==> config.mk <==
export PLATFORM = ihp-sg13g2
export DESIGN_NAME = fifo_reader
export DESIGN_NICKNAME = d
export VERILOG_FILES = /design/src/rtl/fifo_reader.sv
export SDC_FILE = /design/constraint.sdc
export NUM_CORES = 1
export LEC_CHECK = 0
export BUFFER_PORTS_ARGS = -buffer_cell sg13g2_buf_2
export CAP_MARGIN = 10
export CORE_MARGIN = 35
export CORE_UTILIZATION = 54
export CTS_CLUSTER_DIAMETER = 120
export DETAILED_ROUTE_END_ITERATION = 16
export PLACE_DENSITY = 0.77
export RECOVER_POWER = 100
export SYNTH_ARGS = -nofsm -noshare
export SYNTH_HDL_FRONTEND = slang
export SYNTH_SLANG_ARGS = --single-unit
==> constraint.sdc <==
create_clock -name clk -period 1.3 [get_ports clk]
set_input_delay 0.195 -clock clk [delete_from_list [all_inputs] [get_ports clk]]
set_output_delay 0.195 -clock clk [all_outputs]
set_load 0.01 [all_outputs]
==> src/rtl/fifo_reader.sv <==
// Unpacks W-bit words from an upstream FIFO into NB = W/B beats, least-significant beat first.
// Handshaked output with backpressure, flush, and a wrapping count of fully emitted words.
//
// state | meaning
// EMPTY | no word held; pop the FIFO head when one is available
// HOLD  | r_word valid, presenting beat r_beat
module fifo_reader #(
  parameter int W = 32,
  parameter int B = 8
) (
  input  logic         clk,
  input  logic         reset,
  input  logic         fifo_empty,
  input  logic [W-1:0] fifo_data,
  output logic         fifo_pop,
  output logic         out_valid,
  input  logic         out_ready,
  output logic [B-1:0] out_data,
  output logic         out_last,
  input  logic         flush,
  output logic [15:0]  words_done
);

  localparam int NB = W / B;
  localparam int BW = (NB > 1) ? $clog2(NB) : 1;
  localparam logic [BW-1:0] LAST_BEAT = BW'(NB - 1);

  typedef enum logic {
    EMPTY = 1'b0,
    HOLD  = 1'b1
  } state_t;

  state_t                state_q, state_d;
  logic [W-1:0]          r_word_q, r_word_d;
  logic [BW-1:0]         r_beat_q, r_beat_d;
  logic [15:0]           words_done_q, words_done_d;
  logic                  reset_dly_q, reset_dly_d;
  logic [NB-1:0][B-1:0]  word_beats;
  logic                  accept;
  logic                  last_acc;

  assign word_beats = r_word_q;
  assign words_done = words_done_q;

  always_comb begin
    // Outputs are gated by reset so an abandoned word never shows during the reset cycle.
    out_valid = (state_q == HOLD) & ~reset;
    out_last  = out_valid & (r_beat_q == LAST_BEAT);
    out_data  = word_beats[r_beat_q];
    accept    = out_valid & out_ready;
    last_acc  = accept & out_last;
    // reset_dly_q keeps the first cycle after reset free of pops.
    fifo_pop  = ~fifo_empty & ~flush & ~reset & ~reset_dly_q &
                ((state_q == EMPTY) | last_acc);

    state_d      = state_q;
    r_word_d     = r_word_q;
    r_beat_d     = r_beat_q;
    words_done_d = words_done_q;
    reset_dly_d  = reset;

    if (reset) begin
      state_d      = EMPTY;
      r_beat_d     = '0;
      words_done_d = '0;
    end else if (flush) begin
      state_d  = EMPTY;
      r_beat_d = '0;
    end else begin
      if (last_acc) begin
        words_done_d = words_done_q + 16'd1;
        state_d      = EMPTY;
      end else if (accept) begin
        r_beat_d = r_beat_q + BW'(1);
      end
      if (fifo_pop) begin
        r_word_d = fifo_data;
        r_beat_d = '0;
        state_d  = HOLD;
      end
    end
  end

  always_ff @(posedge clk) begin
    state_q      <= state_d;
    r_word_q     <= r_word_d;
    r_beat_q     <= r_beat_d;
    words_done_q <= words_done_d;
    reset_dly_q  <= reset_dly_d;
  end

`ifndef SYNTHESIS
  always_ff @(posedge clk) begin
    if (fifo_pop && fifo_empty) $fatal(1, "fifo_reader: pop while FIFO empty");
  end
`endif

endmodule

---- Word level (Yosys, flattened, before mapping) ----
Index checks and enable logic that the tools add are counted.
storage, ports and cells
  register bits after elaboration ......... 52
  input port bits ......................... 37
  output and inout port bits .............. 27
  logic and storage cells ................. 34
cells by class
  add/subtract/negate cells ............... 2
  order comparisons ....................... 1
  equality and inequality tests ........... 1
  multiplexer cells ....................... 4
  bitwise operators ....................... 15
  reductions and logical operators ........ 6
operators by type and width
  operator                                                     number
  adder 16 x 1 -> 16 bit (second input constant)               1
  binary-select mux 8 bit (select 2 bit)                       1
  AND 1 bit                                                    8
  2-to-1 mux 8 bit                                             1
  NOT 1 bit                                                    6
  AND reduction 2 bit                                          2
  less-than comparator 2 x 3 -> 1 bit (second input constant)  1
  AND reduction 3 bit                                          1
  OR reduction 3 bit                                           1
  adder 2 x 1 -> 2 bit (second input constant)                 1
  equality test 2 bit (second input constant)                  1
  2-to-1 mux 1 bit                                             2
  nonzero test 2 bit                                           1
  OR reduction 2 bit                                           1
  bitwise OR 1 bit                                             1

---- Depth between registers and ports, before layout ----
Gate-level depths: netlist (run 1).
  depth after elaboration ................. 7
  gate-level depth with buffers ........... 7
  mapped depth without buffers ............ 4

---- Worst setup path after synthesis (run 1) ----
Ideal clock, no wire load.
  path kind ............................... input -> register
  from .................................... input out_ready
  to ...................................... register r_word_q[24]
  setup time .............................. 0.122 ns
  arrival time ............................ 1.011 ns
  required time ........................... 1.178 ns
  setup slack ............................. 0.167 ns
  stages .................................. 6
  buffers on the path ..................... 2
  cells stage by stage .................... nand3_1 > and2_1 > nor4_2 > buf_8 > buf_16 > mux2_1
between the ends
  longest elaborated chain between the ends .. 5
ends and longest elaborated chain
  item                                  RTL line  text
  start: declaration                    17        input logic out_ready,
  AND 1 bit                             50        accept = out_valid & out_ready;
  AND 1 bit                             51        last_acc = accept & out_last;
  bitwise OR 1 bit                      54        ((state_q == EMPTY) | last_acc);
  AND 1 bit                             53        fifo_pop = ~fifo_empty & ~flush & ~reset & ~reset_dly_q &
  named net fifo_pop                    15        output logic fifo_pop,
  AND reduction 3 bit (no source line)  --
  end signal: assignment                86        r_word_q <= r_word_d;
  end: declaration                      34        logic [W-1:0] r_word_q, r_word_d;
The timed path passes the listed nets, and every way through them passes these cells.
A chain may end at the register's enable or synchronous reset.

---- Worst setup path in the final report (run 1) ----
  from .................................... register r_beat_q[0]
  to ...................................... output fifo_pop
between the ends
  longest elaborated chain between the ends .. 5
ends and longest elaborated chain
  item                      RTL line  text
  start: declaration        35        logic [BW-1:0] r_beat_q, r_beat_d;
  start signal: assignment  87        r_beat_q <= r_beat_d;
  equality test 2 bit       48        out_last = out_valid & (r_beat_q == LAST_BEAT);
  AND 1 bit                 48
  AND 1 bit                 51
  bitwise OR 1 bit          54
  AND 1 bit                 53
  end: declaration          15
No other way between the ends.

==> results of run 1 <==
-- cell usage in the layout, fill, tap and decap left out --
cell type / netlist / layout
dfrbpq_1: 52 / 52
tiehi: 1 / 52
buf_2: 1 / 48
mux2_1: 35 / 35
buf_1: 4 / 32
nor2_1: 15 / 15
inv_1: 7 / 11
buf_4: 1 / 10
mux4_1: 8 / 8
o21ai_1: 7 / 7
a21oi_1: 7 / 7
nand3_1: 6 / 6
or3_1: 6 / 6
nor3_1: 6 / 6
xnor2_1: 6 / 6
nand2_1: 5 / 5
nor4_1: 4 / 5
and2_1: 3 / 3
nor2b_1: 3 / 3
nand4_1: 3 / 3
or4_1: 3 / 3
buf_8: 2 / 3
or2_1: 2 / 2
nor4_2: 2 / 1
nand2b_1: 1 / 1
nand3b_1: 1 / 1
and3_1: 1 / 1
and4_1: 1 / 1
-- critical path, cell delays in order, from the launching register on --
cell	delay, ns
dfrbpq_1	0.20
nand3_1	0.11
and2_1	0.12
nor4_2	0.17
buf_4	0.15
buf_8	0.07
-- stage by stage --
step,utilization,setup slack [ns],total power [mW],instances,hold WS (ns)
4_1_cts,0.710,0.00141,3.48,333,0.137
2_1_floorplan,-,0.167,2.75,247,0.227
5_1_grt,0.702,-0.0244,3.56,333,0.125
6_report,0.702,0.0561,3.45,333,0.146
3_3_place_gp,0.686,0.0689,2.86,318,0.305
3_5_place_dp,0.686,0.0277,2.88,318,0.308
-- metal layers --
layer / part of all wire / up-vias / GRT usage
Metal2: 0.56 / 747 / 0.114
Metal1: - / 973 / -
Metal3: 0.43 / 16 / 0.0696
Metal4: 0.0071 / 0 / 0
Metal5: 0 / - / 0
-- worst paths after layout --
| check | from | to | slack, ns |
|---|---|---|---|
| worst min register to register | words_done[15] | words_done[15] | 0.32 |
| worst max register to register | r_beat_q[0] | r_word_q[29] | 0.06 |
| worst max-delay path | r_beat_q[0] | fifo_pop | 0.06 |
| worst min-delay path | fifo_data[14] | r_word_q[14] | 0.15 |
-- sequential cells by signal (all words and copies together) (netlist names) --
| register | count |
|---|---|
| r_word_q | 32 |
| words_done | 16 |
| r_beat_q | 2 |
| reset_dly_q | 1 |
| state_q | 1 |
-- cells by family after synthesis --
group / share of synthesized area
xor+xnor: 0.0189
simple gates: 0.134
buf+inv: 0.0596
other cells: 0.00158
mux: 0.204
flops: 0.554
compound gates: 0.0276
-- cell type report --
cell class | count | area (µm²) | share of cell area
Clock buffer | 9 | 131 | 0.0232
Clock inverter | 4 | 21.8 | 0.00387
Inverter | 7 | 38.1 | 0.00677
Multi-Input combinational cell | 125 | 1760 | 0.312
Sequential cell | 52 | 2550 | 0.453
Tie cell | 52 | 377 | 0.0671
Timing Repair Buffer | 84 | 753 | 0.134
-- report_power, final --
group	internal [mW]	switching, mW	total (mW)
logic	0.215	0.110	0.325
registers	2.44	0.0753	2.52
clock network	0.265	0.344	0.609
total	2.92	0.529	3.45
-- timing repair --
item                                    CTS  global route
resized for setup                         5             4
hold buffers                              0             0
setup buffers                             2             0
pin swaps                                 1             2
gates cloned                              0             0
endpoints found under the setup margin    7            18
==> impl_metrics.csv, run 1 <==
group,metric,value,unit
place,placed_cell_area,0.00550,mm²
cts,htreeDepth,3,
place,hpwl,7.09,mm
cells_and_area,diodes,0,
timing,tns,0,ns
drt,vias,1736,
drt,vias_per_cell,5.21,
yosys,synth_largest_area_cell,"dfrbpq_1",
yosys,synth_cell_type_count,29,
yosys,synthCells,196,
yosys,ys_ff_latch,52,
timing,fmax,804,MHz
timing,finalSetupViolCount,0,
cts,clockBufferDepth,2,
die,initial_utilization,0.574,
die,dieArea,0.0263,mm²
status,status,"completed",
drt,route.metal3.wl,3.75,mm
power,power_density,613,mW/mm²
global_routing,grt_max_degree,9,
yosys,syn_avg_cell_area,23.5,µm²
flow_run,cap_violations,0,
timing,clock_skew,0.00239,ns
timing,slew_violations,0,
drt,drc_errors,0,
cts,root_buffer,"buf_4",
die,die_w,162,µm
drt,drt-metal2-wl,4.83,mm
cts,cts_tree,"built",
setup_path,cp-start-kind,"register",
die,io_pins,64,
cells_and_area,nNetsFinal,368,
timing,max_slew.worst_pin.slew,0.189,ns
place,io_buffers,63,
timing,layout_min_cycle_time,1.24,ns
power,ir_worst_vdd,6.01,mV
cells_and_area,post-route-cell-area,0.00563,mm²
setup_path,critPathKind,"register to output port",
yosys,syn_area,0.00460,mm²
timing,rsz0062_at_grt,"yes",
timing,drv_fanout,0,
global_routing,grt_pass1_wl,12.7,mm
setup_path,crit_fanout,2,
die,dieHeight,162,µm
global_routing,grt_pass1_vias,1806,
global_routing,antenna_found_initial,0,
global_routing,grt-ovfl-total,0,
die,row_count,23,
cts,clkTransAtPathRegs,0.05,ns
yosys,synthFlopType,"dfrbpq_1",
cts,cts_buffers,9,
drt,routedWlPerCell,25.9,µm
cts,clk_latency,0.23,ns
timing,post-route-period-util,0.957,
die,core_area,0.00801,mm²
drt,postRouteAntennaNets,0,
yosys,yosysWarnings,1,
cells_and_area,fillers,379,
drt,wl,8.64,mm
min_path,holdPathStages,2,
setup_path,ff2ff_path_depth,7,
yosys,synth.most_common_cell,"dfrbpq_1",
min_path,hold_path_class,"input port to register",
setup_path,critPathArrivalTime,1.05,ns
cts,clock-sinks,52,
timing,slew_headroom,0.925,
drt,routed-wl-metal4,61,µm
die,taps,0,
yosys,synth_commonest_cells,"dfrbpq_1, mux2_1, nor2_1",
cells_and_area,syn_to_final_growth,22.4,%
timing,hold_violations,0,
yosys,yosys.area.top_type_share,0.554,
setup_path,crit_required,1.11,ns
drt,drt_iter0_drc,90,
yosys,synth_area_leaders,"dfrbpq_1, mux2_1, mux4_1, buf_16, nor2_1",
place,gp_congestion,0.503,
cells_and_area,drive_gt1_frac,0.186,
power,leakage,179,nW
global_routing,grt_usage,0.0447,
setup_path,endpoint_kind,"output port",
drt,drt_pass1_iterations,4,
yosys,synth-seq-area-share,0.554,
Note: power is estimated with default switching activity, not from simulation.
==> run 2, diff against run 1 <==
Settings changed: CORE_UTILIZATION 54 to 55, CTS_BUF_LIST set to sg13g2_buf_4 sg13g2_buf_8, PLACE_DENSITY 0.77 to 0.79.
==> run 2 against run 1 <==
Fmax fell by 1.1%. Sequential share of layout area fell by 0.50 points. Clock skew rose by 0.0018 ns. Via count rose by 0.92%. First-iteration DRC count fell by 14%. Sequential cell count did not move.
==> impl_metrics.csv, run 2 (synthesized netlist as in run 1, its figures left out) <==
group,metric,value,unit
place,io_buffers,63,
power,ir_worst_vdd,5.91,mV
place,gp_congestion,0.524,
drt,drt_pass1_iterations,4,
global_routing,grt_usage,0.0457,
die,dieHeight,161,µm
cells_and_area,diodes,0,
setup_path,endpoint_kind,"register",
die,taps,0,
setup_path,cpLargestDelayFamily,"simple AND/OR/NAND/NOR gates",
timing,post-route-period-util,0.967,
cells_and_area,multi_input_area,0.00177,mm²
setup_path,crit_fanout,8,
cells_and_area,largest_register_ffs,32,
die,io_pins,64,
timing,slew_headroom,0.915,
place,dp_slack,0.0478,ns
global_routing,grt_pass1_wl,13.0,mm
drt,postRouteAntennaNets,0,
cells_and_area,nNetsFinal,370,
timing,worst_slack,0.0424,ns
cts,htreeDepth,3,
cells_and_area,top_register,"r_word_q",
setup_path,crit_required,1.41,ns
drt,vias,1752,
drt,routedWlPerCell,26.2,µm
timing,slew_violations,0,
timing,hold_violations,0,
cells_and_area,fillers,362,
setup_path,critPathKind,"register to register",
setup_path,crit_path_top_delay_cell,"nor4_2",
cts,clockBufferDepth,2,
cells_and_area,syn_to_final_growth,23.8,%
die,core_area,0.00793,mm²
place,hpwl,7.11,mm
flow_run,cap_violations,0,
cts,root_buffer,"buf_4",
global_routing,grt_max_degree,9,
die,die_w,161,µm
cells_and_area,drive_gt1_frac,0.200,
place,placed_cell_area,0.00549,mm²
die,dieArea,0.0261,mm²
global_routing,antenna_found_initial,0,
global_routing,grt-ovfl-total,0,
die,row_count,23,
drt,drt_iter0_drc,77,
cells_and_area,final_common_cell,"tiehi",
timing,rsz0062_at_grt,"yes",
timing,layout_min_cycle_time,1.26,ns
setup_path,critPathArrivalTime,1.37,ns
drt,drc_errors,0,
cts,cts_hold_buf,0,
cells_and_area,layout_common_cells,"tiehi, dfrbpq_1, buf_2",
status,status,"completed",
timing,drv_fanout,0,
drt,wl,8.78,mm
timing,fmax,795,MHz
drt,vias_per_cell,5.23,
timing,finalSetupViolCount,0,
cts,clk_latency,0.23,ns
timing,clock_skew,0.00423,ns
cts,clkTransAtPathRegs,0.05,ns
global_routing,grt_pass1_vias,1919,
cts,cts_buffers,9,
cts,clock-sinks,52,
die,initial_utilization,0.580,
power,power_density,606,mW/mm²
power,total_power,3.45,mW
setup_path,cp.buffers_inverters,3,
setup_path,slowest_delay,0.21,ns
timing,hold_slack,0.0658,ns
cells_and_area,post-route-cell-area,0.00569,mm²
cells_and_area,layout.area.seq,0.00255,mm²
timing,max_slew.worst_pin.slew,0.214,ns
min_path,hold_path_class,"input port to register",
power,leakage,172,nW
cts,cts_tree,"built",
setup_path,cp-start-kind,"register",
setup_path,cp_cell_sequence,"nand3_1, and2_1, nor4_2, buf_1, buf_4, buf_8, mux2_1",
[run 2: worst paths after layout]
check / from / end / slack (ns) / depth (start not counted)
worst max-delay path: r_beat_q[1] / r_word_q[19] / 0.04 / 7
worst min register to register: r_word_q[8] / r_word_q[8] / 0.32 / 1
worst min-delay path: reset / reset_dly_q / 0.07 / 1
worst max register to register: r_beat_q[1] / r_word_q[19] / 0.04 / 7
[run 2: power breakdown]
group,internal [mW],switching (mW)
sequential,2.44,0.0758
combinational,0.221,0.114
clock,0.265,0.332
[run 2: per-stage QoR]
step / util / TNS (ns) / instances
final: 0.718 / 0 / 335
after global routing: 0.718 / -0.108 / 335
after CTS: 0.724 / 0 / 335
after detailed placement: 0.692 / 0 / 317
after global placement: 0.692 / 0 / 317
after floorplan: - / 0 / 247
[run 2: layer usage]
| metal | track usage | up-vias | routed length (µm) |
|---|---|---|---|
| Metal1 | - | 976 | - |
| Metal5 | 0 | - | 0 |
| Metal3 | 0.0730 | 19 | 3860 |
| Metal4 | 0 | 0 | 60 |
| Metal2 | 0.114 | 757 | 4850 |
[run 2: timing repair]
| item | in CTS | in global routing |
|---|---|---|
| setup buffers | 5 | 1 |
| gates resized for setup | 7 | 4 |
| setup endpoints to repair | 6 | 30 |
| pin swaps | 3 | 3 |
[run 2: layout make-up]
| type | instances | area share |
|---|---|---|
| flip-flops and latches | 52 | 0.448 |
| tie cells | 52 | 0.0663 |
| inverters | 7 | 0.00669 |
| clock inverters | 4 | 0.00382 |
| multi-input cells | 125 | 0.311 |
| repair buffers | 86 | 0.142 |
| clock buffers | 9 | 0.0229 |
[run 2: worst reg2reg max path: stages (launching register included)]
cell and delay [ns]:
dfrbpq_1 0.19, nand3_1 0.11, and2_1 0.12, nor4_2 0.21, buf_1 0.13, buf_4 0.12
buf_8 0.10, mux2_1 0.17
==> run 3, diff against run 2 <==
Settings changed: GPL_TIMING_DRIVEN set to 0, PLACE_DENSITY 0.79 to unset, PLACE_DENSITY_LB_ADDON set to 0.05.
==> run 3 against run 2 <==
Non-clock buffer count is 11 higher. Die area stayed put. Register-to-register slack hardly changed. Routed wire length is 7.8% higher. Clock skew is 0.00057 ns higher. Utilization is 4.0 points higher. Critical path depth is 1 lower.
==> impl_metrics.csv, run 3 (synthesized netlist as in run 1, its figures left out) <==
group,metric,value,unit
power,ir_worst_vdd,5.50,mV
drt,routedWlPerCell,27.3,µm
setup_path,cp.buffers_inverters,3,
setup_path,slowest_delay,0.20,ns
setup_path,critPathKind,"register to output port",
drt,drt_iter0_drc,151,
drt,vias,1797,
power,seqPwrFrac,0.724,
die,die_w,161,µm
power,power_frac_comb,0.100,
drt,drc_errors,0,
setup_path,ff2ff_path_depth,8,
setup_path,cp_common_cell,"buf_16",
place,gp_congestion,0.506,
global_routing,grt-ovfl-total,0,
power,switching_share,0.156,
setup_path,endpoint_kind,"output port",
power,p_switching,0.544,mW
place,post-place-cells,319,
cts,htreeDepth,3,
setup_path,crit_fanout,4,
cts,cts_tree,"built",
timing,slew_violations,0,
setup_path,crit_path_top_delay_cell,"dfrbpq_2",
setup_path,cpLargestDelayFamily,"simple AND/OR/NAND/NOR gates",
place,dp_slack,-0.349,ns
min_path,hp-start,"reset",
cells_and_area,nNetsFinal,381,
cts,clkTransAtPathRegs,0.05,ns
timing,tns,0,ns
global_routing,antenna_found_initial,0,
timing,drv_fanout,0,
timing,rsz0062_at_grt,"yes",
min_path,hold_path_class,"input port to register",
status,status,"completed",
die,io_pins,64,
setup_path,rr_startpoint,"r_beat_q[0]",
cts,root_buffer,"buf_4",
drt,wl,9.46,mm
cts,clk_latency,0.23,ns
die,taps,0,
flow_run,cap_violations,0,
timing,finalSetupViolCount,0,
setup_path,critPathArrivalTime,1.09,ns
power,power_density,579,mW/mm²
cells_and_area,diodes,0,
cells_and_area,largest_register_ffs,32,
timing,clock_skew,0.00479,ns
place,placed_cell_area,0.00560,mm²
setup_path,cp-start-kind,"register",
timing,post-route-period-util,0.987,
cells_and_area,final_cell_count_no_fill,346,
power,power_frac_clock,0.176,
drt,drt_pass1_iterations,4,
die,row_count,23,
power,p_int,2.94,mW
die,dieArea,0.0261,mm²
die,core_area,0.00793,mm²
setup_path,rr_endpoint,"r_word_q[16]",
timing,slew_headroom,0.926,
die,initial_utilization,0.580,
setup_path,crit_required,1.11,ns
global_routing,grt_pass1_wl,13.8,mm
min_path,holdPathStages,1,
drt,vias_per_cell,5.19,
cells_and_area,final_util,0.758,
place,io_buffers,63,
setup_path,cp.depth,6,
cells_and_area,post-route-cell-area,0.00601,mm²
timing,fmax,779,MHz
cells_and_area,top_register,"r_word_q",
cells_and_area,final_common_cell,"buf_2",
drt,postRouteAntennaNets,0,
cells_and_area,drive_gt1_frac,0.272,
cts,cts_buffers,9,
die,dieHeight,161,µm
cts,clock-sinks,52,
global_routing,grt_max_degree,9,
place,hpwl,7.55,mm
setup_path,rrSetupSlack,0.04,ns
timing,layout_min_cycle_time,1.28,ns
power,leakage,165,nW
timing,hold_violations,0,
setup_path,cp_cell_sequence,"nand3_1, and2_1, nor4_2, buf_8, buf_16, buf_16",
timing,max_slew.worst_pin.slew,0.185,ns
global_routing,grt_usage,0.0488,
cells_and_area,layout_common_cells,"buf_2, tiehi, dfrbpq_1",
global_routing,grt_pass1_vias,1865,
min_path,holdPathEnd,"reset_dly_q",
cells_and_area,syn_to_final_growth,30.7,%
timing,worst_slack,0.0164,ns
cts,clockBufferDepth,2,
-- run 3: routing by layer --
layer   up-vias  wire (µm)  global-route usage
Metal1     1001          -                   -
Metal2      756       5310               0.129
Metal3       40       3910              0.0726
Metal4        0        240                   0
Metal5        -          0                   0
-- run 3: how the worst max path moves through the flow --
stage	from	to	slack, ns
2_1_floorplan	out_ready	r_word_q[24]	0.17
3_3_place_gp	out_ready	fifo_pop	-0.04
3_5_place_dp	out_ready	r_word_q[6]	-0.35
4_1_cts	r_beat_q[0]	fifo_pop	-0.08
5_1_grt	r_beat_q[0]	fifo_pop	-0.05
6_report	r_beat_q[0]	fifo_pop	0.02
-- run 3: area by class of cell --
type / instances / area (µm²)
Fill cell: 321 / 1920
Buffer: 11 / 247
Tie cell: 52 / 377
Clock inverter: 4 / 21.8
Sequential cell: 52 / 2550
Clock buffer: 9 / 131
Timing Repair Buffer: 86 / 862
Multi-Input combinational cell: 125 / 1780
Inverter: 7 / 38.1
-- run 3: repair_timing --
item | in CTS | in global routing
gates resized for setup | 17 | 13
hold buffers | 0 | 0
pin swaps | 3 | 5
setup endpoints to repair | 40 | 35
setup buffers | 9 | 8
cloned | 0 | 0
hold endpoints to repair | 0 | 0
-- run 3: per-stage QoR --
stage / power [mW] / hold slack, ns
4_1_cts: 3.50 / 0.0714
2_1_floorplan: 2.75 / 0.227
6_report: 3.48 / 0.0974
3_5_place_dp: 2.90 / 0.311
3_3_place_gp: 2.87 / 0.308
5_1_grt: 3.60 / 0.0857
-- run 3: power groups by stage --
stage	combinational, mW	sequential [mW]	clock (mW)
2_1_floorplan	0.228	2.52	0
3_3_place_gp	0.328	2.54	0
3_5_place_dp	0.343	2.55	0
4_1_cts	0.357	2.52	0.625
5_1_grt	0.381	2.53	0.682
6_report	0.348	2.52	0.613
